$ cat src/rtl/multi_alarm_clock_ctrl_if.sv
// Button/tick inputs and display/status outputs of the alarm clock controller.
// The master side (button detectors plus the display mux) drives the pulses; the
// slave side is the controller itself.
interface multi_alarm_clock_ctrl_if #(
  parameter int NUM_ALARMS = 4
);
  localparam int IDX_W = (NUM_ALARMS > 1) ? $clog2(NUM_ALARMS) : 1;

  logic                  tick_1hz;
  logic                  btn_c;
  logic                  btn_l;
  logic                  btn_r;
  logic                  btn_u;
  logic                  btn_d;
  logic [1:0]            hr_tens;
  logic [3:0]            hr_units;
  logic [2:0]            min_tens;
  logic [3:0]            min_units;
  logic [5:0]            sec_o;
  logic [2:0]            mode_o;
  logic [IDX_W-1:0]      alm_idx_o;
  logic [NUM_ALARMS-1:0] alm_en_o;
  logic                  ringing;
  logic                  buzz;

  modport master (
    output tick_1hz, btn_c, btn_l, btn_r, btn_u, btn_d,
    input  hr_tens, hr_units, min_tens, min_units, sec_o, mode_o,
           alm_idx_o, alm_en_o, ringing, buzz
  );

  modport slave (
    input  tick_1hz, btn_c, btn_l, btn_r, btn_u, btn_d,
    output hr_tens, hr_units, min_tens, min_units, sec_o, mode_o,
           alm_idx_o, alm_en_o, ringing, buzz
  );
endinterface

$ cat src/rtl/multi_alarm_clock_ctrl.sv
// 24-hour clock with NUM_ALARMS independently enabled alarms, snooze and ring
// timeout. Time is kept in binary and converted to BCD for the 7-seg mux.
module multi_alarm_clock_ctrl #(
  parameter int NUM_ALARMS     = 4,
  parameter int SNOOZE_MIN     = 5,
  parameter int RING_TIMEOUT_S = 60
) (
  input logic                     clk_200_hz,
  input logic                     rst,
  multi_alarm_clock_ctrl_if.slave bus
);
  localparam int IDX_W = (NUM_ALARMS > 1) ? $clog2(NUM_ALARMS) : 1;

  typedef enum logic [2:0] {
    ST_RUN      = 3'd0,
    ST_SET_HR   = 3'd1,
    ST_SET_MIN  = 3'd2,
    ST_SEL_ALM  = 3'd3,
    ST_SET_AHR  = 3'd4,
    ST_SET_AMIN = 3'd5,
    ST_RING     = 3'd6
  } state_t;

  state_t                state_r;
  logic [4:0]            hr_r;
  logic [5:0]            min_r;
  logic [5:0]            sec_r;
  logic [4:0]            alm_hr_r  [NUM_ALARMS];
  logic [5:0]            alm_min_r [NUM_ALARMS];
  logic [NUM_ALARMS-1:0] alm_en_r;
  logic [IDX_W-1:0]      idx_r;
  logic                  snz_vld_r;
  logic [4:0]            snz_hr_r;
  logic [5:0]            snz_min_r;
  logic [7:0]            ring_cnt_r;
  logic                  blink_r;

  logic       sel_c_s, sel_r_s, sel_l_s, sel_u_s, sel_d_s;
  logic       sec_wrap_s, hit_s, fire_s;
  logic [5:0] roll_min_s;
  logic [4:0] roll_hr_s;
  logic [6:0] snz_sum_s;
  logic [5:0] snz_min_s;
  logic [4:0] snz_hr_s;
  logic [4:0] disp_hr_s;
  logic [5:0] disp_min_s;
  logic [6:0] hr_bcd_s;
  logic [6:0] min_bcd_s;

  function automatic logic [4:0] inc_hr(input logic [4:0] v);
    return (v == 5'd23) ? 5'd0 : v + 5'd1;
  endfunction

  function automatic logic [4:0] dec_hr(input logic [4:0] v);
    return (v == 5'd0) ? 5'd23 : v - 5'd1;
  endfunction

  function automatic logic [5:0] inc_min(input logic [5:0] v);
    return (v == 6'd59) ? 6'd0 : v + 6'd1;
  endfunction

  function automatic logic [5:0] dec_min(input logic [5:0] v);
    return (v == 6'd0) ? 6'd59 : v - 6'd1;
  endfunction

  // Binary 0..59 to {tens[2:0], units[3:0]}.
  function automatic logic [6:0] to_bcd(input logic [5:0] v);
    return {3'(v / 6'd10), 4'(v % 6'd10)};
  endfunction

  // Button priority C > R > L > U > D: only the winner is acted on.
  always_comb begin
    sel_c_s = bus.btn_c;
    sel_r_s = ~bus.btn_c & bus.btn_r;
    sel_l_s = ~bus.btn_c & ~bus.btn_r & bus.btn_l;
    sel_u_s = ~bus.btn_c & ~bus.btn_r & ~bus.btn_l & bus.btn_u;
    sel_d_s = ~bus.btn_c & ~bus.btn_r & ~bus.btn_l & ~bus.btn_u & bus.btn_d;
  end

  // Minute-rollover time and the alarm/snooze match that fires the ring.
  always_comb begin
    sec_wrap_s = (sec_r == 6'd59);
    roll_min_s = inc_min(min_r);
    roll_hr_s  = (min_r == 6'd59) ? inc_hr(hr_r) : hr_r;
    hit_s      = 1'b0;
    for (int i = 0; i < NUM_ALARMS; i++) begin
      hit_s = hit_s | (alm_en_r[i] & (alm_hr_r[i] == roll_hr_s) & (alm_min_r[i] == roll_min_s));
    end
    hit_s  = hit_s | (snz_vld_r & (snz_hr_r == roll_hr_s) & (snz_min_r == roll_min_s));
    fire_s = (state_r == ST_RUN) & bus.tick_1hz & sec_wrap_s & hit_s;
  end

  // Snooze target: current HH:MM plus SNOOZE_MIN with 24-hour wrap.
  always_comb begin
    snz_sum_s = {1'b0, min_r} + 7'(SNOOZE_MIN);
    if (snz_sum_s >= 7'd60) begin
      snz_min_s = 6'(snz_sum_s - 7'd60);
      snz_hr_s  = inc_hr(hr_r);
    end else begin
      snz_min_s = snz_sum_s[5:0];
      snz_hr_s  = hr_r;
    end
  end

  // Display source: the viewed alarm slot in alarm-edit states, else the time.
  always_comb begin
    if ((state_r == ST_SEL_ALM) || (state_r == ST_SET_AHR) || (state_r == ST_SET_AMIN)) begin
      disp_hr_s  = alm_hr_r[idx_r];
      disp_min_s = alm_min_r[idx_r];
    end else begin
      disp_hr_s  = hr_r;
      disp_min_s = min_r;
    end
    hr_bcd_s  = to_bcd({1'b0, disp_hr_s});
    min_bcd_s = to_bcd(disp_min_s);
  end

  assign bus.hr_tens   = 2'(hr_bcd_s[6:4]);
  assign bus.hr_units  = hr_bcd_s[3:0];
  assign bus.min_tens  = min_bcd_s[6:4];
  assign bus.min_units = min_bcd_s[3:0];
  assign bus.sec_o     = sec_r;
  assign bus.mode_o    = state_r;
  assign bus.alm_idx_o = idx_r;
  assign bus.alm_en_o  = alm_en_r;
  assign bus.ringing   = (state_r == ST_RING);
  assign bus.buzz      = blink_r;

  // Controller FSM: timekeeping, edit ring, alarm fire, snooze and timeout.
  always_ff @(posedge clk_200_hz or posedge rst) begin
    if (rst) begin
      state_r    <= ST_RUN;
      hr_r       <= 5'd0;
      min_r      <= 6'd0;
      sec_r      <= 6'd0;
      alm_en_r   <= {NUM_ALARMS{1'b0}};
      idx_r      <= {IDX_W{1'b0}};
      snz_vld_r  <= 1'b0;
      snz_hr_r   <= 5'd0;
      snz_min_r  <= 6'd0;
      ring_cnt_r <= 8'd0;
      blink_r    <= 1'b0;
      for (int i = 0; i < NUM_ALARMS; i++) begin
        alm_hr_r[i]  <= 5'd0;
        alm_min_r[i] <= 6'd0;
      end
    end else begin
      // Time only advances while running or ringing; edit states freeze it.
      if (bus.tick_1hz && ((state_r == ST_RUN) || (state_r == ST_RING))) begin
        if (sec_wrap_s) begin
          sec_r <= 6'd0;
          min_r <= roll_min_s;
          hr_r  <= roll_hr_s;
        end else begin
          sec_r <= sec_r + 6'd1;
        end
      end
      case (state_r)
        ST_RUN: begin
          if (fire_s) begin
            state_r    <= ST_RING;
            snz_vld_r  <= 1'b0;
            ring_cnt_r <= 8'd0;
            blink_r    <= 1'b1;
          end else if (sel_c_s) begin
            state_r <= ST_SET_HR;
          end
        end
        ST_SET_HR: begin
          if (sel_c_s)      state_r <= ST_RUN;
          else if (sel_r_s) state_r <= ST_SET_MIN;
          else if (sel_l_s) state_r <= ST_SET_AMIN;
          else if (sel_u_s || sel_d_s) begin
            hr_r      <= sel_u_s ? inc_hr(hr_r) : dec_hr(hr_r);
            sec_r     <= 6'd0;
            snz_vld_r <= 1'b0;
          end
        end
        ST_SET_MIN: begin
          if (sel_c_s)      state_r <= ST_RUN;
          else if (sel_r_s) state_r <= ST_SEL_ALM;
          else if (sel_l_s) state_r <= ST_SET_HR;
          else if (sel_u_s || sel_d_s) begin
            min_r     <= sel_u_s ? inc_min(min_r) : dec_min(min_r);
            sec_r     <= 6'd0;
            snz_vld_r <= 1'b0;
          end
        end
        ST_SEL_ALM: begin
          if (sel_c_s)      state_r <= ST_RUN;
          else if (sel_r_s) state_r <= ST_SET_AHR;
          else if (sel_l_s) state_r <= ST_SET_MIN;
          else if (sel_u_s) idx_r <= (idx_r == IDX_W'(NUM_ALARMS - 1)) ? {IDX_W{1'b0}} : idx_r + IDX_W'(1);
          else if (sel_d_s) alm_en_r[idx_r] <= ~alm_en_r[idx_r];
        end
        ST_SET_AHR: begin
          if (sel_c_s)      state_r <= ST_RUN;
          else if (sel_r_s) state_r <= ST_SET_AMIN;
          else if (sel_l_s) state_r <= ST_SEL_ALM;
          else if (sel_u_s) alm_hr_r[idx_r] <= inc_hr(alm_hr_r[idx_r]);
          else if (sel_d_s) alm_hr_r[idx_r] <= dec_hr(alm_hr_r[idx_r]);
        end
        ST_SET_AMIN: begin
          if (sel_c_s)      state_r <= ST_RUN;
          else if (sel_r_s) state_r <= ST_SET_HR;
          else if (sel_l_s) state_r <= ST_SET_AHR;
          else if (sel_u_s) alm_min_r[idx_r] <= inc_min(alm_min_r[idx_r]);
          else if (sel_d_s) alm_min_r[idx_r] <= dec_min(alm_min_r[idx_r]);
        end
        ST_RING: begin
          if (sel_c_s) begin
            state_r <= ST_RUN;
            blink_r <= 1'b0;
          end else if (sel_r_s || sel_l_s || sel_u_s || sel_d_s) begin
            state_r   <= ST_RUN;
            blink_r   <= 1'b0;
            snz_vld_r <= 1'b1;
            snz_hr_r  <= snz_hr_s;
            snz_min_r <= snz_min_s;
          end else if (bus.tick_1hz) begin
            if ((ring_cnt_r + 8'd1) == 8'(RING_TIMEOUT_S)) begin
              state_r <= ST_RUN;
              blink_r <= 1'b0;
            end else begin
              ring_cnt_r <= ring_cnt_r + 8'd1;
              blink_r    <= ~blink_r;
            end
          end
        end
        default: begin
          state_r <= ST_RUN;
          blink_r <= 1'b0;
        end
      endcase
    end
  end
endmodule

$ cat src/flat_wrapper.sv
// flat-port wrapper written by rule: the top's interface ports become plain ports
module multi_alarm_clock_ctrl_flat 
#(
  parameter int NUM_ALARMS     = 4,
  parameter int SNOOZE_MIN     = 5,
  parameter int RING_TIMEOUT_S = 60
)
  (clk_200_hz, rst, bus_tick_1hz, bus_btn_c, bus_btn_l, bus_btn_r, bus_btn_u, bus_btn_d, bus_hr_tens, bus_hr_units, bus_min_tens, bus_min_units, bus_sec_o, bus_mode_o, bus_alm_idx_o, bus_alm_en_o, bus_ringing, bus_buzz);
  multi_alarm_clock_ctrl_if #(.NUM_ALARMS(NUM_ALARMS)) bus_i ();
  input logic clk_200_hz;
  input logic rst;
  input wire logic [$bits(bus_i.tick_1hz)-1:0] bus_tick_1hz;
  input wire logic [$bits(bus_i.btn_c)-1:0] bus_btn_c;
  input wire logic [$bits(bus_i.btn_l)-1:0] bus_btn_l;
  input wire logic [$bits(bus_i.btn_r)-1:0] bus_btn_r;
  input wire logic [$bits(bus_i.btn_u)-1:0] bus_btn_u;
  input wire logic [$bits(bus_i.btn_d)-1:0] bus_btn_d;
  output wire logic [$bits(bus_i.hr_tens)-1:0] bus_hr_tens;
  output wire logic [$bits(bus_i.hr_units)-1:0] bus_hr_units;
  output wire logic [$bits(bus_i.min_tens)-1:0] bus_min_tens;
  output wire logic [$bits(bus_i.min_units)-1:0] bus_min_units;
  output wire logic [$bits(bus_i.sec_o)-1:0] bus_sec_o;
  output wire logic [$bits(bus_i.mode_o)-1:0] bus_mode_o;
  output wire logic [$bits(bus_i.alm_idx_o)-1:0] bus_alm_idx_o;
  output wire logic [$bits(bus_i.alm_en_o)-1:0] bus_alm_en_o;
  output wire logic [$bits(bus_i.ringing)-1:0] bus_ringing;
  output wire logic [$bits(bus_i.buzz)-1:0] bus_buzz;
  assign bus_i.tick_1hz = bus_tick_1hz;
  assign bus_i.btn_c = bus_btn_c;
  assign bus_i.btn_l = bus_btn_l;
  assign bus_i.btn_r = bus_btn_r;
  assign bus_i.btn_u = bus_btn_u;
  assign bus_i.btn_d = bus_btn_d;
  assign bus_hr_tens = bus_i.hr_tens;
  assign bus_hr_units = bus_i.hr_units;
  assign bus_min_tens = bus_i.min_tens;
  assign bus_min_units = bus_i.min_units;
  assign bus_sec_o = bus_i.sec_o;
  assign bus_mode_o = bus_i.mode_o;
  assign bus_alm_idx_o = bus_i.alm_idx_o;
  assign bus_alm_en_o = bus_i.alm_en_o;
  assign bus_ringing = bus_i.ringing;
  assign bus_buzz = bus_i.buzz;
  multi_alarm_clock_ctrl #(.NUM_ALARMS(NUM_ALARMS), .SNOOZE_MIN(SNOOZE_MIN), .RING_TIMEOUT_S(RING_TIMEOUT_S)) u_core (.clk_200_hz(clk_200_hz), .rst(rst), .bus(bus_i));
endmodule
$ cat config.mk
export PLATFORM = ihp-sg13g2
export DESIGN_NAME = multi_alarm_clock_ctrl_flat
export DESIGN_NICKNAME = d
export VERILOG_FILES = /design/src/rtl/multi_alarm_clock_ctrl_if.sv /design/src/rtl/multi_alarm_clock_ctrl.sv /design/src/flat_wrapper.sv
export SDC_FILE = /design/constraint.sdc
export NUM_CORES = 1
export LEC_CHECK = 0
export ABC_AREA = 1
export BUFFER_PORTS_ARGS = -buffer_cell sg13g2_buf_2
export CAP_MARGIN = 20
export CORE_MARGIN = 22
export CORE_UTILIZATION = 35
export CTS_CLUSTER_SIZE = 4
export DETAILED_ROUTE_END_ITERATION = 10
export PLACE_DENSITY = 0.63
export SYNTH_ARGS = -nofsm -noshare
export SYNTH_HDL_FRONTEND = slang
export SYNTH_SLANG_ARGS = --single-unit
$ cat constraint.sdc
create_clock -name clk_200_hz -period 1.9 [get_ports clk_200_hz]
set_input_delay 0.095 -clock clk_200_hz [delete_from_list [all_inputs] [get_ports clk_200_hz]]
set_output_delay 0.095 -clock clk_200_hz [all_outputs]
set_load 0.1 [all_outputs]
$ cat ihp-sg13g2_excerpts/config.mk
# Excerpt of ihp-sg13g2/config.mk
# A value set with ?= is a default, which the design's own settings replace.
export DONT_USE_CELLS += \
sg13g2_lgcp_1 \
sg13g2_sighold \
sg13g2_slgcp_1 \
sg13g2_dfrbp_2
export IO_PLACER_V ?= Metal2
export IO_PLACER_H ?= Metal3
export MIN_ROUTING_LAYER    ?= Metal2
export MAX_ROUTING_LAYER    ?= Metal5
$ cat ihp-sg13g2_excerpts/tech.lef
# Excerpt of ihp-sg13g2/lef/sg13g2_tech.lef
LAYER Metal2
  TYPE ROUTING ;
  DIRECTION VERTICAL ;
  PITCH 0.48 ;
  WIDTH 0.20 ;
END Metal2
LAYER Metal3
  TYPE ROUTING ;
  DIRECTION HORIZONTAL ;
  PITCH 0.42 ;
  WIDTH 0.20 ;
END Metal3
LAYER Metal4
  TYPE ROUTING ;
  DIRECTION VERTICAL ;
  PITCH 0.48 ;
  WIDTH 0.20 ;
END Metal4
LAYER Metal5
  TYPE ROUTING ;
  DIRECTION HORIZONTAL ;
  PITCH 0.42 ;
  WIDTH 0.20 ;
END Metal5
# Excerpt of ihp-sg13g2/lef/sg13g2_stdcell.lef
SITE CoreSite
  CLASS CORE ;
  SIZE 0.48 BY 3.78 ;
END CoreSite
$ cat ihp-sg13g2_excerpts/setRC.tcl
# Excerpt of ihp-sg13g2/setRC.tcl
# Resistance in kohm and capacitance in pF, per um of wire. Final timing uses extracted values instead.
set_layer_rc -layer Metal2 -resistance 2.53519E-03 -capacitance 1.69121E-04
set_layer_rc -layer Metal3 -resistance 1.54329E-03 -capacitance 1.82832E-04
set_layer_rc -layer Metal4 -resistance 6.31424E-04 -capacitance 1.66454E-04
set_layer_rc -layer Metal5 -resistance 6.84051E-04 -capacitance 8.57431E-05
set_wire_rc -signal -resistance 2.07259E-03 -capacitance 1.73072E-04
set_wire_rc -clock -resistance 2.48603E-03 -capacitance 1.44812E-04
$ cat ihp-sg13g2_excerpts/cells.lib
/* An excerpt, not the whole library; the values are those that the flow read. It holds, for a
   selection of cell families, the type with the most total area after synthesis (run 1). It also
   covers part of the worst setup path after layout (run 1). Delay tables are given for some arcs of
   that path, cut to the rows and columns near its slews and loads. Where several tables fit an
   arc's edges, the slowest sets its delay; tables that set no delay on this path are left out.
   Other cells, attributes and tables are omitted. */
/* ihp-sg13g2/lib/sg13g2_stdcell_typ_1p20V_25C.lib */
library (sg13g2_stdcell_typ_1p20V_25C) {
  delay_model : table_lookup;
  capacitive_load_unit (1,pf);
  leakage_power_unit : "1pW";
  time_unit : "1ns";
  voltage_unit : "1V";
  nom_temperature : 25;
  nom_voltage : 1.2;
  operating_conditions (sg13g2_stdcell_typ_1p20V_25C) {
    process : 1;
    temperature : 25;
    voltage : 1.2;
  }
  lu_table_template (TIMING_DELAY_7x7ds1) {
    variable_1 : input_net_transition;
    variable_2 : total_output_net_capacitance;
  }
  cell (sg13g2_a22oi_1) {
    area : 10.8486;
    pin (Y) {
      direction : "output";
      function : "!((A1*A2)+(B1*B2))";
      timing () {
        related_pin : "B2";
        timing_sense : negative_unate;
        timing_type : combinational;
        when : "(A1 * !A2)";
        cell_rise (TIMING_DELAY_7x7ds1) {
          index_1 ("0.0186, 0.0966");
          index_2 ("0.001, 0.0234, 0.039");
          values ( \
            "0.0488768, 0.181292, 0.271338", \
            "0.0767183, 0.216653, 0.307048" \
          );
        }
      }
    }
    pin (A1) {
      direction : "input";
      capacitance : 0.00310361;
      rise_capacitance : 0.00308057;
      fall_capacitance : 0.00312665;
    }
    pin (A2) {
      direction : "input";
      capacitance : 0.00309569;
      rise_capacitance : 0.00314706;
      fall_capacitance : 0.00304433;
    }
    pin (B1) {
      direction : "input";
      capacitance : 0.00303787;
      rise_capacitance : 0.00317505;
      fall_capacitance : 0.0029007;
    }
    pin (B2) {
      direction : "input";
      capacitance : 0.00301539;
      rise_capacitance : 0.00307879;
      fall_capacitance : 0.002952;
    }
  }
  cell (sg13g2_buf_16) {
    area : 45.36;
    pin (X) {
      direction : "output";
      function : "A";
      timing () {
        related_pin : "A";
        timing_sense : positive_unate;
        timing_type : combinational;
        cell_rise (TIMING_DELAY_7x7ds1) {
          index_1 ("0.174, 0.3294");
          index_2 ("0.001, 0.3744");
          values ( \
            "0.118026, 0.195208", \
            "0.153532, 0.234971" \
          );
        }
      }
    }
    pin (A) {
      direction : "input";
      capacitance : 0.0170499;
      rise_capacitance : 0.0173358;
      fall_capacitance : 0.016764;
    }
  }
  cell (sg13g2_dfrbpq_1) {
    area : 48.9888;
    cell_leakage_power : 510.516;
    pin (Q) {
      direction : "output";
      function : "IQ";
    }
    pin (CLK) {
      direction : "input";
      capacitance : 0.00276968;
      rise_capacitance : 0.00296935;
      fall_capacitance : 0.00253673;
    }
    pin (D) {
      direction : "input";
      capacitance : 0.00141962;
      rise_capacitance : 0.00140953;
      fall_capacitance : 0.00142972;
    }
    pin (RESET_B) {
      direction : "input";
      capacitance : 0.00508666;
      rise_capacitance : 0.00509659;
      fall_capacitance : 0.00507838;
    }
    ff (IQ,IQN) {
      clear : "RESET_B'";
      clocked_on : "CLK";
      next_state : "D";
    }
  }
  cell (sg13g2_dfrbpq_2) {
    area : 50.8032;
    pin (Q) {
      direction : "output";
      function : "IQ";
      timing () {
        related_pin : "CLK";
        timing_sense : non_unate;
        timing_type : rising_edge;
        cell_fall (TIMING_DELAY_7x7ds1) {
          index_1 ("0.0186, 0.0966");
          index_2 ("0.001, 0.0468");
          values ( \
            "0.166796, 0.229169", \
            "0.204373, 0.266674" \
          );
        }
      }
    }
    pin (CLK) {
      direction : "input";
      capacitance : 0.00277906;
      rise_capacitance : 0.00297907;
      fall_capacitance : 0.00254571;
    }
    pin (D) {
      direction : "input";
      capacitance : 0.00142328;
      rise_capacitance : 0.00141333;
      fall_capacitance : 0.00143324;
    }
    pin (RESET_B) {
      direction : "input";
      capacitance : 0.00513072;
      rise_capacitance : 0.00514108;
      fall_capacitance : 0.00512209;
    }
    ff (IQ,IQN) {
      clear : "RESET_B'";
      clocked_on : "CLK";
      next_state : "D";
    }
  }
  cell (sg13g2_nand2_1) {
    area : 7.2576;
    cell_leakage_power : 81.2456;
    pin (Y) {
      direction : "output";
      function : "!(A*B)";
    }
    pin (A) {
      direction : "input";
      capacitance : 0.00288593;
      rise_capacitance : 0.00292764;
      fall_capacitance : 0.00284422;
    }
    pin (B) {
      direction : "input";
      capacitance : 0.00297812;
      rise_capacitance : 0.00309603;
      fall_capacitance : 0.0028602;
    }
  }
  cell (sg13g2_nand3b_1) {
    area : 12.7008;
    pin (Y) {
      direction : "output";
      function : "!(!A_N*B*C)";
      timing () {
        related_pin : "C";
        timing_sense : negative_unate;
        timing_type : combinational;
        cell_fall (TIMING_DELAY_7x7ds1) {
          index_1 ("0.0186, 0.0966");
          index_2 ("0.001, 0.0234");
          values ( \
            "0.0602347, 0.196311", \
            "0.0852217, 0.226951" \
          );
        }
      }
    }
    pin (A_N) {
      direction : "input";
      capacitance : 0.00222256;
      rise_capacitance : 0.00225252;
      fall_capacitance : 0.00219259;
    }
    pin (B) {
      direction : "input";
      capacitance : 0.00297309;
      rise_capacitance : 0.00307879;
      fall_capacitance : 0.00286738;
    }
    pin (C) {
      direction : "input";
      capacitance : 0.00298984;
      rise_capacitance : 0.00311115;
      fall_capacitance : 0.00286853;
    }
  }
  cell (sg13g2_nor2_1) {
    area : 7.2576;
    cell_leakage_power : 82.9235;
    pin (Y) {
      direction : "output";
      function : "!(A+B)";
      timing () {
        related_pin : "B";
        timing_sense : negative_unate;
        timing_type : combinational;
        cell_rise (TIMING_DELAY_7x7ds1) {
          index_1 ("0.0186, 0.0966");
          index_2 ("0.001, 0.0234");
          values ( \
            "0.0354437, 0.167884", \
            "0.0583183, 0.203188" \
          );
        }
      }
    }
    pin (A) {
      direction : "input";
      capacitance : 0.00304068;
      rise_capacitance : 0.00301218;
      fall_capacitance : 0.00306918;
    }
    pin (B) {
      direction : "input";
      capacitance : 0.00291906;
      rise_capacitance : 0.00299277;
      fall_capacitance : 0.00284534;
    }
  }
  cell (sg13g2_o21ai_1) {
    area : 9.072;
    cell_leakage_power : 126.64;
    pin (Y) {
      direction : "output";
      function : "!((A1+A2)*B1)";
      timing () {
        related_pin : "A1";
        timing_sense : negative_unate;
        timing_type : combinational;
        cell_fall (TIMING_DELAY_7x7ds1) {
          index_1 ("0.0186, 0.0966");
          index_2 ("0.001, 0.0234, 0.039");
          values ( \
            "0.0463427, 0.141384, 0.206096", \
            "0.0732122, 0.176555, 0.241735" \
          );
        }
      }
    }
    pin (A1) {
      direction : "input";
      capacitance : 0.00337155;
      rise_capacitance : 0.00346418;
      fall_capacitance : 0.00327892;
    }
    pin (A2) {
      direction : "input";
      capacitance : 0.0033406;
      rise_capacitance : 0.00352754;
      fall_capacitance : 0.00315366;
    }
    pin (B1) {
      direction : "input";
      capacitance : 0.00320963;
      rise_capacitance : 0.00329962;
      fall_capacitance : 0.00311964;
    }
  }
  cell (sg13g2_xnor2_1) {
    area : 14.5152;
    cell_leakage_power : 194.767;
    pin (Y) {
      direction : "output";
      function : "!(A^B)";
    }
    pin (A) {
      direction : "input";
      capacitance : 0.00562179;
      rise_capacitance : 0.00565498;
      fall_capacitance : 0.0055886;
    }
    pin (B) {
      direction : "input";
      capacitance : 0.00508831;
      rise_capacitance : 0.00510961;
      fall_capacitance : 0.00506701;
    }
  }
}
Yosys cells after proc, flatten, opt, wreduce, memory -nomap -nowiden
Cells that the tools add are included.

operators by class
  reduce and logical (&&, ||, !) cells = 29
  add/subtract/negate cells = 13
  muxes and demuxes = 102
  bitwise logic cells = 35
  eq/ne operators = 41
  $lt $le $gt $ge = 5
  divide/modulo/power cells = 4

operators with widths
  cell                 count
  $mux 6               24
  $mux 5               18
  $mux 3               21
  $bwmux 24            2
  $mux 24              2
  $bwmux 20            2
  $mux 20              2
  $mux 8               5
  $eq 6x6->1           5
  $eq 5x5->1           5
  $ne 4x2->1 const B   6
  $pmux 3 s7           1
  $and 1x1->1          20
  $add 6x1->6 const B  3
  $eq 6x6->1 const B   3
  $pmux 8 s2           1
  $reduce_and 8->1     2
  $reduce_and 5->1     3
  $mux 1               14
  $ne 2x2->1 const B   7
  $bmux 6 s2           1
  $demux 6 s2          1
  $logic_not 6->1      2
  $reduce_and 6->1     2
  44 further kinds     77

word-level totals
  register bits after elaboration = 91
  input port bits = 8

Longest topological paths before layout
Gate-level depths: netlist (run 1).

  depth in word-level cells = 13
  mapped depth = 21
  mapped depth without buffers = 19

Worst setup path before layout (run 1)
No wires, ideal clock.

  path kind = register to output
  start = register u_core.idx_r[0] (netlist: u_core.bus.alm_idx_o[0])
  end = output port bus_min_units[1]
  arrival = 2916 ps
  cell stages (with the launch flop) = 16
  required time = 1805 ps
  path slack = -1111 ps
  cell sequence = dfrbpq_1 > nor2_2 > buf_2 > a22oi_1 > nand3_1 > buf_2 > o21ai_1 > nand2_1 > nand2_1 > nand2_1 > nand2_2 > nand3_1 > nand2_1 > nand2_2 > nand2_1 > o21ai_1

on the way
  cells in the longest elaborated chain, start to end = 6

ends and longest elaborated chain
  what                                        line                           source
  start: declaration                          multi_alarm_clock_ctrl.sv:31   logic [IDX_W-1:0] idx_r;
  start signal: assignment                    multi_alarm_clock_ctrl.sv:137  idx_r <= {IDX_W{1'b0}};
  start signal: assignment                    multi_alarm_clock_ctrl.sv:193  else if (sel_u_s) idx_r <= (idx_r == IDX_W'(NUM_ALARMS - 1)) ? {IDX_W{1'b0}} : idx_r + IDX_W'(1);
  $not 2->3 (implied by the code)             multi_alarm_clock_ctrl.sv:109  disp_min_s = alm_min_r[idx_r];
  $bmux 6 s2                                  multi_alarm_clock_ctrl.sv:109
  $mux 6 (implied by the code) (2 in series)  multi_alarm_clock_ctrl.sv:109
  $mux 6                                      multi_alarm_clock_ctrl.sv:107  if ((state_r == ST_SEL_ALM) || (state_r == ST_SET_AHR) || (state_r == ST_SET_AMIN)) begin
  $mod 6x4->6                                 multi_alarm_clock_ctrl.sv:68   return {3'(v / 6'd10), 4'(v % 6'd10)};
  end: declaration                            flat_wrapper.sv:21             output wire logic [$bits(bus_i.min_units)-1:0] bus_min_units;

Every way passes these cells. The select of a mux whose other input is x is not followed.

Worst setup path after layout (run 1)
  start = register u_core.idx_r[1] (netlist: u_core.bus.alm_idx_o[1])
  end = output port bus_min_units[1]

The elaborated chain is that of the path after synthesis.

Cells and area after synthesis (run 1), for the excerpt's cell types
instances and area
  library cell      count  total area (um2)
  dfrbpq_1          91     4458.0
  nand2_1           171    1241.0
  nor2_1            137    994.3
  o21ai_1           65     589.7
  xnor2_1           40     580.6
  a22oi_1           23     249.5
  nand3b_1          6      76.2
  buf_16            1      45.4
  other types (26)  415    3743.1
  all cells         949    11977.8

Slew, load and delay along the final worst setup path (run 1)
Extracted parasitics: loads include the wires, and delays are computed at the effective capacitance, not at the whole load.

start of the path
  path kind = register to output
  clock arrival at the launching flip-flop = 0.2994 ns

arc by arc
  library cell  pins    edges       wire delay to the input (ns)  input slew (ns)  load capacitance (pF)  cell delay (ns)
  dfrbpq_2      CLK->Q  rise->fall  0.0000                        0.0290           0.0163                 0.1925
  buf_2         A->X    fall->fall  0.0001                        0.0378           0.0128                 0.0858
  nand2_2       B->Y    fall->rise  0.0001                        0.0322           0.0149                 0.0497
  inv_4         A->Y    rise->fall  0.0001                        0.0489           0.0339                 0.0457
  a22oi_1       B2->Y   fall->rise  0.0012                        0.0366           0.0052                 0.0806
  nand3b_1      C->Y    rise->fall  0.0000                        0.0873           0.0190                 0.1956
  nor2_1        A->Y    fall->rise  0.0004                        0.1789           0.0065                 0.1165
  nor2b_2       A->Y    rise->fall  0.0000                        0.0851           0.0154                 0.0613
  nor2_2        B->Y    fall->rise  0.0001                        0.0425           0.0162                 0.0865
  nand2_2       A->Y    rise->fall  0.0001                        0.0851           0.0105                 0.0700
  buf_2         A->X    fall->fall  0.0000                        0.0559           0.0126                 0.0941
  nor2_1        B->Y    fall->rise  0.0001                        0.0324           0.0047                 0.0618
  o21ai_1       A1->Y   rise->fall  0.0000                        0.0576           0.0161                 0.1264
  buf_1         A->X    fall->fall  0.0002                        0.1108           0.0073                 0.1052
  nand2_2       B->Y    fall->rise  0.0001                        0.0342           0.0107                 0.0442
  nand2_2       A->Y    rise->fall  0.0001                        0.0422           0.0104                 0.0559
  o21ai_1       B1->Y   fall->rise  0.0000                        0.0451           0.0182                 0.0990
  buf_16        A->X    rise->rise  0.0002                        0.2103           0.1050                 0.1469

end of the path
  arrival = 2.0227 ns
  required time = 1.8050 ns
  path slack = -0.2177 ns

==> results of run 1 <==
[worst reg2reg max path: cells and delay by family, from the launching register on]
kind	cells	stage delay, ns
flops	1	0.20
buf+inv	26	1.64
compound gates	1	0.10
[sequential cells by signal, summed over array words and instances (netlist names)]
| signal | cells |
|---|---|
| u_core.snz_vld_r | 1 |
| u_core.bus.mode_o | 3 |
| u_core.min_r | 6 |
| u_core.snz_hr_r | 5 |
| u_core.bus.alm_en_o | 4 |
| u_core.snz_min_r | 6 |
| u_core.alm_min_r | 24 |
| u_core.bus.alm_idx_o | 2 |
| u_core.hr_r | 5 |
| u_core.alm_hr_r | 20 |
| u_core.ring_cnt_r | 8 |
| u_core.bus.buzz | 1 |
| u_core.bus.sec_o | 6 |
[layer usage]
layer	vias up	global-route usage, %
Metal5	-	0.02668
Metal4	4	0.1107
Metal3	176	11.88
Metal2	3122	17.04
Metal1	3611	-
[what timing repair did]
action                                  CTS  global route
resized for setup                        42            56
endpoints found under the setup margin   23            54
pin swaps                                22            28
setup buffers                            91            43
hold buffers                              0             0
gates cloned                              0             0
[cells in the mapped netlist (3+ instances only)]
cell type and n:
a21oi_1 59, a221oi_1 5, a22oi_1 23, and3_1 3, buf_1 18, buf_2 5, buf_4 10, buf_8 4
dfrbpq_1 91, inv_1 106, inv_2 7, mux2_1 5, nand2_1 171, nand2_2 37, nand2b_1 11, nand3_1 54
nand3b_1 6, nand4_1 12, nor2_1 137, nor2_2 9, nor2b_1 11, nor3_1 34, nor3_2 4, o21ai_1 65
xnor2_1 40, xor2_1 9
[final cells by class]
class | instances | area (µm²) | share of cell area (%)
timing repair buffer | 248 | 2482 | 16.39
clock buffer | 17 | 749.3 | 4.950
inverter | 115 | 682.2 | 4.506
multi-input combinational | 705 | 6731 | 44.46
clock inverter | 5 | 27.22 | 0.1798
sequential | 91 | 4467 | 29.51
[stage by stage]
step | instance area, µm² | worst slack (ns) | hold slack (ns)
after floorplan | 12170 | -0.8446 | 0.2663
after global placement | 13140 | -0.05741 | 0.2858
after detailed placement | 13140 | -0.05187 | 0.2876
after CTS | 14740 | -0.1581 | 0.1066
after global routing | 15140 | -0.3851 | 0.1272
final | 15140 | -0.2177 | 0.1203
[cell families (layout without fill, tap and decap cells)]
kind of cell	count (synthesis)	count (layout)	synth area share, %
DFF	91	91	37.22
muxes	5	5	0.7574
and+or+nand+nor	495	495	34.28
buffers and inverters	153	385	9.271
AOI/OAI and AO/OA	156	156	12.54
xor gates and xnor gates	49	49	5.938
[path summary, 6_finish.rpt]
check,from,to,cells after the start
setup / recovery,u_core.bus.alm_idx_o[1],bus_min_units[1],17
min in group asynchronous,rst,u_core.alm_min_r[12],3
hold / removal,bus_tick_1hz,u_core.ring_cnt_r[6],5
hold reg to reg,u_core.snz_vld_r,u_core.snz_vld_r,2
setup reg to reg,u_core.bus.alm_idx_o[1],u_core.bus.alm_idx_o[1],27
max in group asynchronous,rst,u_core.snz_hr_r[4],4
==> results.ini, run 1 <==
[routing]
drc = 0
dr_wl_metal4_um = 940
wl_per_cell_um = 23.62
vias = 6913
wirelength_mm = 27.90
via_per_inst = 5.854
wl_metal2_mm = 14.20
dr.first_iter.drc_count = 429
wl_metal3_mm = 12.73
ant_nets = 0
drt-pass1-iter-count = 4
routed.top_layer = Metal5

[global_routing]
grt_pass1_vias = 6863
grt_max_degree = 17
grt_antenna_before_repair = 0
grt_usage_pct = 7.124
grt_pass1_wl_mm = 43.26
overflow = 0

[timing]
finalSetupTns_ns = -1.770
slew_headroom_pct = 86.03
hold_viol_final = 0
rsz0062_at_grt = true
setup_viol = 20
fmax_ghz = 0.4722
skew_ns = 0.004033
fin_crit_ns = 2.118
drv_fanout = 1
fin_crit_sh_pct = 111.5
worstMarginPinSlew_ns = 0.3502
maxSlewViolCount = 0
fin_ws_ns = -0.2177

[floorplanning]
die_y_um = 229
die_w_um = 229
tap_cells = 0
die-area_um2 = 52440
io_pins = 38
core_um2 = 33530
num_rows = 48
initial_core_util_pct = 35.73

[placement]
dpl.cell_count = 1053
dp_hpwl_mm = 20.92
globalplace.congestion = 0.4883
io_buffer_count = 37

[yosys]
ys_seq_area_share_pct = 37.22
synth_area_um2 = 11980
synth_ff_type = dfrbpq_1
synth.net_count = 957
synth.area.top_cells = dfrbpq_1 (37%), nand2_1 (10%), nor2_1 (8.3%)
synth.avg_cell_area_um2 = 12.62
synth.largest_area_cell = dfrbpq_1
netlist_instances = 949
synth_seq_cells = 91
yosysUniqueCellTypes = 34
ys_warn_count = 1
yosysTopAreaCellShare_pct = 37.22

[setup_path]
cp_slowest_cell = nand3b_1
r2r_slack_ns = -0.17
end_kind = output pin
worstSetupPathType = flip-flop to output pin
crit_chain = buf_2, nand2_2, inv_4, a22oi_1, nand3b_1, nor2_1, nor2b_2, nor2_2, nand2_2, buf_2, nor2_1, o21ai_1, buf_1, nand2_2, nand2_2, o21ai_1, buf_16
critPathMaxFanout = 6
cp.arrival_ns = 2.02
start_kind = flip-flop
critPathTopFamily = simple AND/OR/NAND/NOR gates
crit_path_frequent_cell = nand2_2
cp_num_buf_inv = 5
max_stage_delay_ns = 0.20
cp.required_ns = 1.80

[final_layout]
drive_gt1_share_pct = 21.51
antennaDiodeCount = 0
layout_commonest_cell = buf_1
fin_nets = 1186
layout.cells.non_filler = 1181
utilization_pct = 45.15
syn_to_final_growth_pct = 26.39
fillCellCount = 2079
layout_common_cells = buf_1 (168), nand2_1 (137), nor2_1 (114)

[run]
cap_violations = 0

[clock_network]
cts.clk_slew.worst_paths_ns = 0.03
clkSinkCount = 91
clk_path_buf_depth = 2
cts-root-buf = buf_8
h-tree-depth = 4
cts_buffers = 17
clkLatencyLatePin_ns = 0.30
cts_tree = built

[status]
status = finished, violations left
failed_checks = fanout limit, setup timing

[worst_hold_path]
min_path_type = input port to flip-flop

Power of run 1 is not shown: default switching activity piles up to over one toggle a cycle in this logic, so the estimate is an artifact.
==> inputs of run 2 (changes only) <==
- PLACE_DENSITY: 0.63 -> 0.52
==> results.ini, run 2 (synthesis gave the netlist of run 1 again) <==
[floorplanning]
num_rows = 48  ; unchanged
die_w_um = 229  ; unchanged
core_um2 = 33530  ; unchanged
die-area_um2 = 52440  ; unchanged
initial_core_util_pct = 35.73  ; unchanged
die_y_um = 229  ; unchanged
io_pins = 38  ; unchanged
tap_cells = 0  ; unchanged

[setup_path]
crit_chain = nor2_2, buf_1, buf_2, buf_8, nand2_2, nand3_1, a21oi_2, buf_2, nand2b_1, o21ai_1, nand2b_1, nand2_2, nand2_2, nand2_2, xnor2_1, buf_16
cp.arrival_ns = 1.98  ; -0.04 ns
max_stage_delay_ns = 0.23  ; +0.03 ns
critPathMaxFanout = 5  ; -1
crit_path_frequent_cell = nand2_2
start_kind = flip-flop
cp.required_ns = 1.80  ; about the same
end_kind = output pin
worstSetupPathType = flip-flop to output pin
cp_slowest_cell = dfrbpq_2

[timing]
skew_ns = 0.004141  ; +0.0001082 ns
fin_crit_sh_pct = 109.3  ; -2.2 points
setup_viol = 9  ; -55%
hold_viol_final = 0  ; unchanged
worstMarginPinSlew_ns = 0.3844  ; +0.03413 ns
fin_ws_ns = -0.1760  ; +0.04168 ns
drv_fanout = 1  ; unchanged
maxSlewViolCount = 0  ; unchanged
fin_crit_ns = 2.076  ; -0.04168 ns
rsz0062_at_grt = true
slew_headroom_pct = 84.67  ; -1.4 points
fmax_ghz = 0.4817  ; +2.0%

[clock_network]
clk_path_buf_depth = 2  ; unchanged
cts_tree = built
cts-root-buf = buf_8
clkLatencyLatePin_ns = 0.30  ; about the same
clkSinkCount = 91  ; unchanged
cts.clk_slew.worst_paths_ns = 0.03  ; about the same
h-tree-depth = 4  ; unchanged
cts_buffers = 17  ; unchanged

[final_layout]
layout_common_cells = buf_1 (165), nand2_1 (137), nor2_1 (113)
syn_to_final_growth_pct = 26.26  ; about the same
area.sequential_um2 = 4467  ; unchanged
drive_gt1_share_pct = 21.57  ; +0.061 points
final_area_um2 = 15120  ; about the same
largest_register_ffs = 24  ; unchanged
fin_nets = 1178  ; -0.67%
layout_commonest_cell = buf_1
layout.cells.non_filler = 1173  ; -0.68%
fillCellCount = 2139  ; +2.9%
multi_input_area_um2 = 6751  ; +0.30%
antennaDiodeCount = 0  ; unchanged
top_register = u_core.alm_min_r
reg_top3 = u_core.alm_min_r (24), u_core.alm_hr_r (20), u_core.ring_cnt_r (8)

[routing]
drc = 0  ; unchanged
drt-pass1-iter-count = 4  ; unchanged
dr.first_iter.drc_count = 272  ; -37%
wl_per_cell_um = 23.99  ; +1.6%
wl_metal2_mm = 13.71  ; -3.5%
ant_nets = 0  ; unchanged
via_per_inst = 5.739  ; -2.0%
wirelength_mm = 28.15  ; +0.90%
wl_metal3_mm = 13.73  ; +7.8%
vias = 6732  ; -2.6%
dr_wl_metal4_um = 710  ; -24%

[status]
status = finished, violations left
failed_checks = fanout limit, setup timing

[worst_hold_path]
min_path_type = input port to flip-flop

[placement]
post_dp_cell_area_um2 = 13380  ; +1.8%
dpl.cell_count = 1081  ; +2.7%
io_buffer_count = 37  ; unchanged
globalplace.congestion = 0.4773  ; -2.3%
dp_hpwl_mm = 21.97  ; +5.0%

[global_routing]
grt_antenna_before_repair = 0  ; unchanged
overflow = 0  ; unchanged
grt_max_degree = 17  ; unchanged
grt_usage_pct = 7.264  ; +0.14 points
grt_pass1_wl_mm = 43.63  ; +0.87%
grt_pass1_vias = 6806  ; -0.83%

[run]
cap_violations = 0  ; unchanged

==> run 2: area by class of cell <==
cell class | count | share of cell area, %
multi-input combinational | 705 | 44.64
sequential | 91 | 29.53
timing repair buffer | 240 | 16.18
clock buffer | 17 | 4.954
inverter | 115 | 4.511
clock inverter | 5 | 0.1799
==> run 2: final timing paths <==
| kind | start | endpoint | slack (ns) | cells after the start |
|---|---|---|---|---|
| worst min register to register | u_core.snz_vld_r | u_core.snz_vld_r | 0.29 | 2 |
| worst max register to register | u_core.min_r[1] | u_core.ring_cnt_r[7] | 0.01 | 19 |
| max in group asynchronous | rst | u_core.snz_min_r[2] | 1.20 | 4 |
| worst min-delay path | bus_tick_1hz | u_core.bus.sec_o[0] | 0.14 | 5 |
| worst max-delay path | u_core.bus.alm_idx_o[0] | bus_hr_units[2] | -0.18 | 16 |
| min in group asynchronous | rst | u_core.bus.mode_o[2] | 0.18 | 2 |
==> run 2: worst max-delay path, delay by kind of cell, from the launching register on <==
kind	cells	cell delay, ns
flip-flops	1	0.23
buffers and inverters	5	0.48
XOR/XNOR	1	0.17
AND/OR/NAND/NOR	8	0.62
AO/OA/AOI/OAI	2	0.19
==> run 2: through the flow <==
stage | hold WS, ns | utilization [%] | setup WS, ns | setup TNS [ns]
after global placement | 0.2820 | 39.90 | 0.02846 | 0
after floorplan | 0.2663 | - | -0.8446 | -11.00
final | 0.1365 | 45.11 | -0.1760 | -1.081
after CTS | 0.09908 | 43.07 | -0.1772 | -0.9282
after global routing | 0.1445 | 45.11 | -0.3453 | -3.972
after detailed placement | 0.2830 | 39.90 | -0.001979 | -0.008646
==> run 2: routing by layer <==
layer / GRT usage [%] / vias to the layer above / share of wire [%]
Metal2: 16.42 / 3045 / 49
Metal1: - / 3580 / -
Metal3: 12.96 / 107 / 49
Metal5: 0 / - / 0
Metal4: 0.01702 / 0 / 2.5
==> run 2: repair_timing <==
item | CTS | global route
setup endpoints to repair | 8 | 51
setup buffers | 28 | 43
hold buffers | 0 | 0
gates resized for setup | 22 | 69
pin swaps | 15 | 34
Power of run 2 is left out for the same reason.
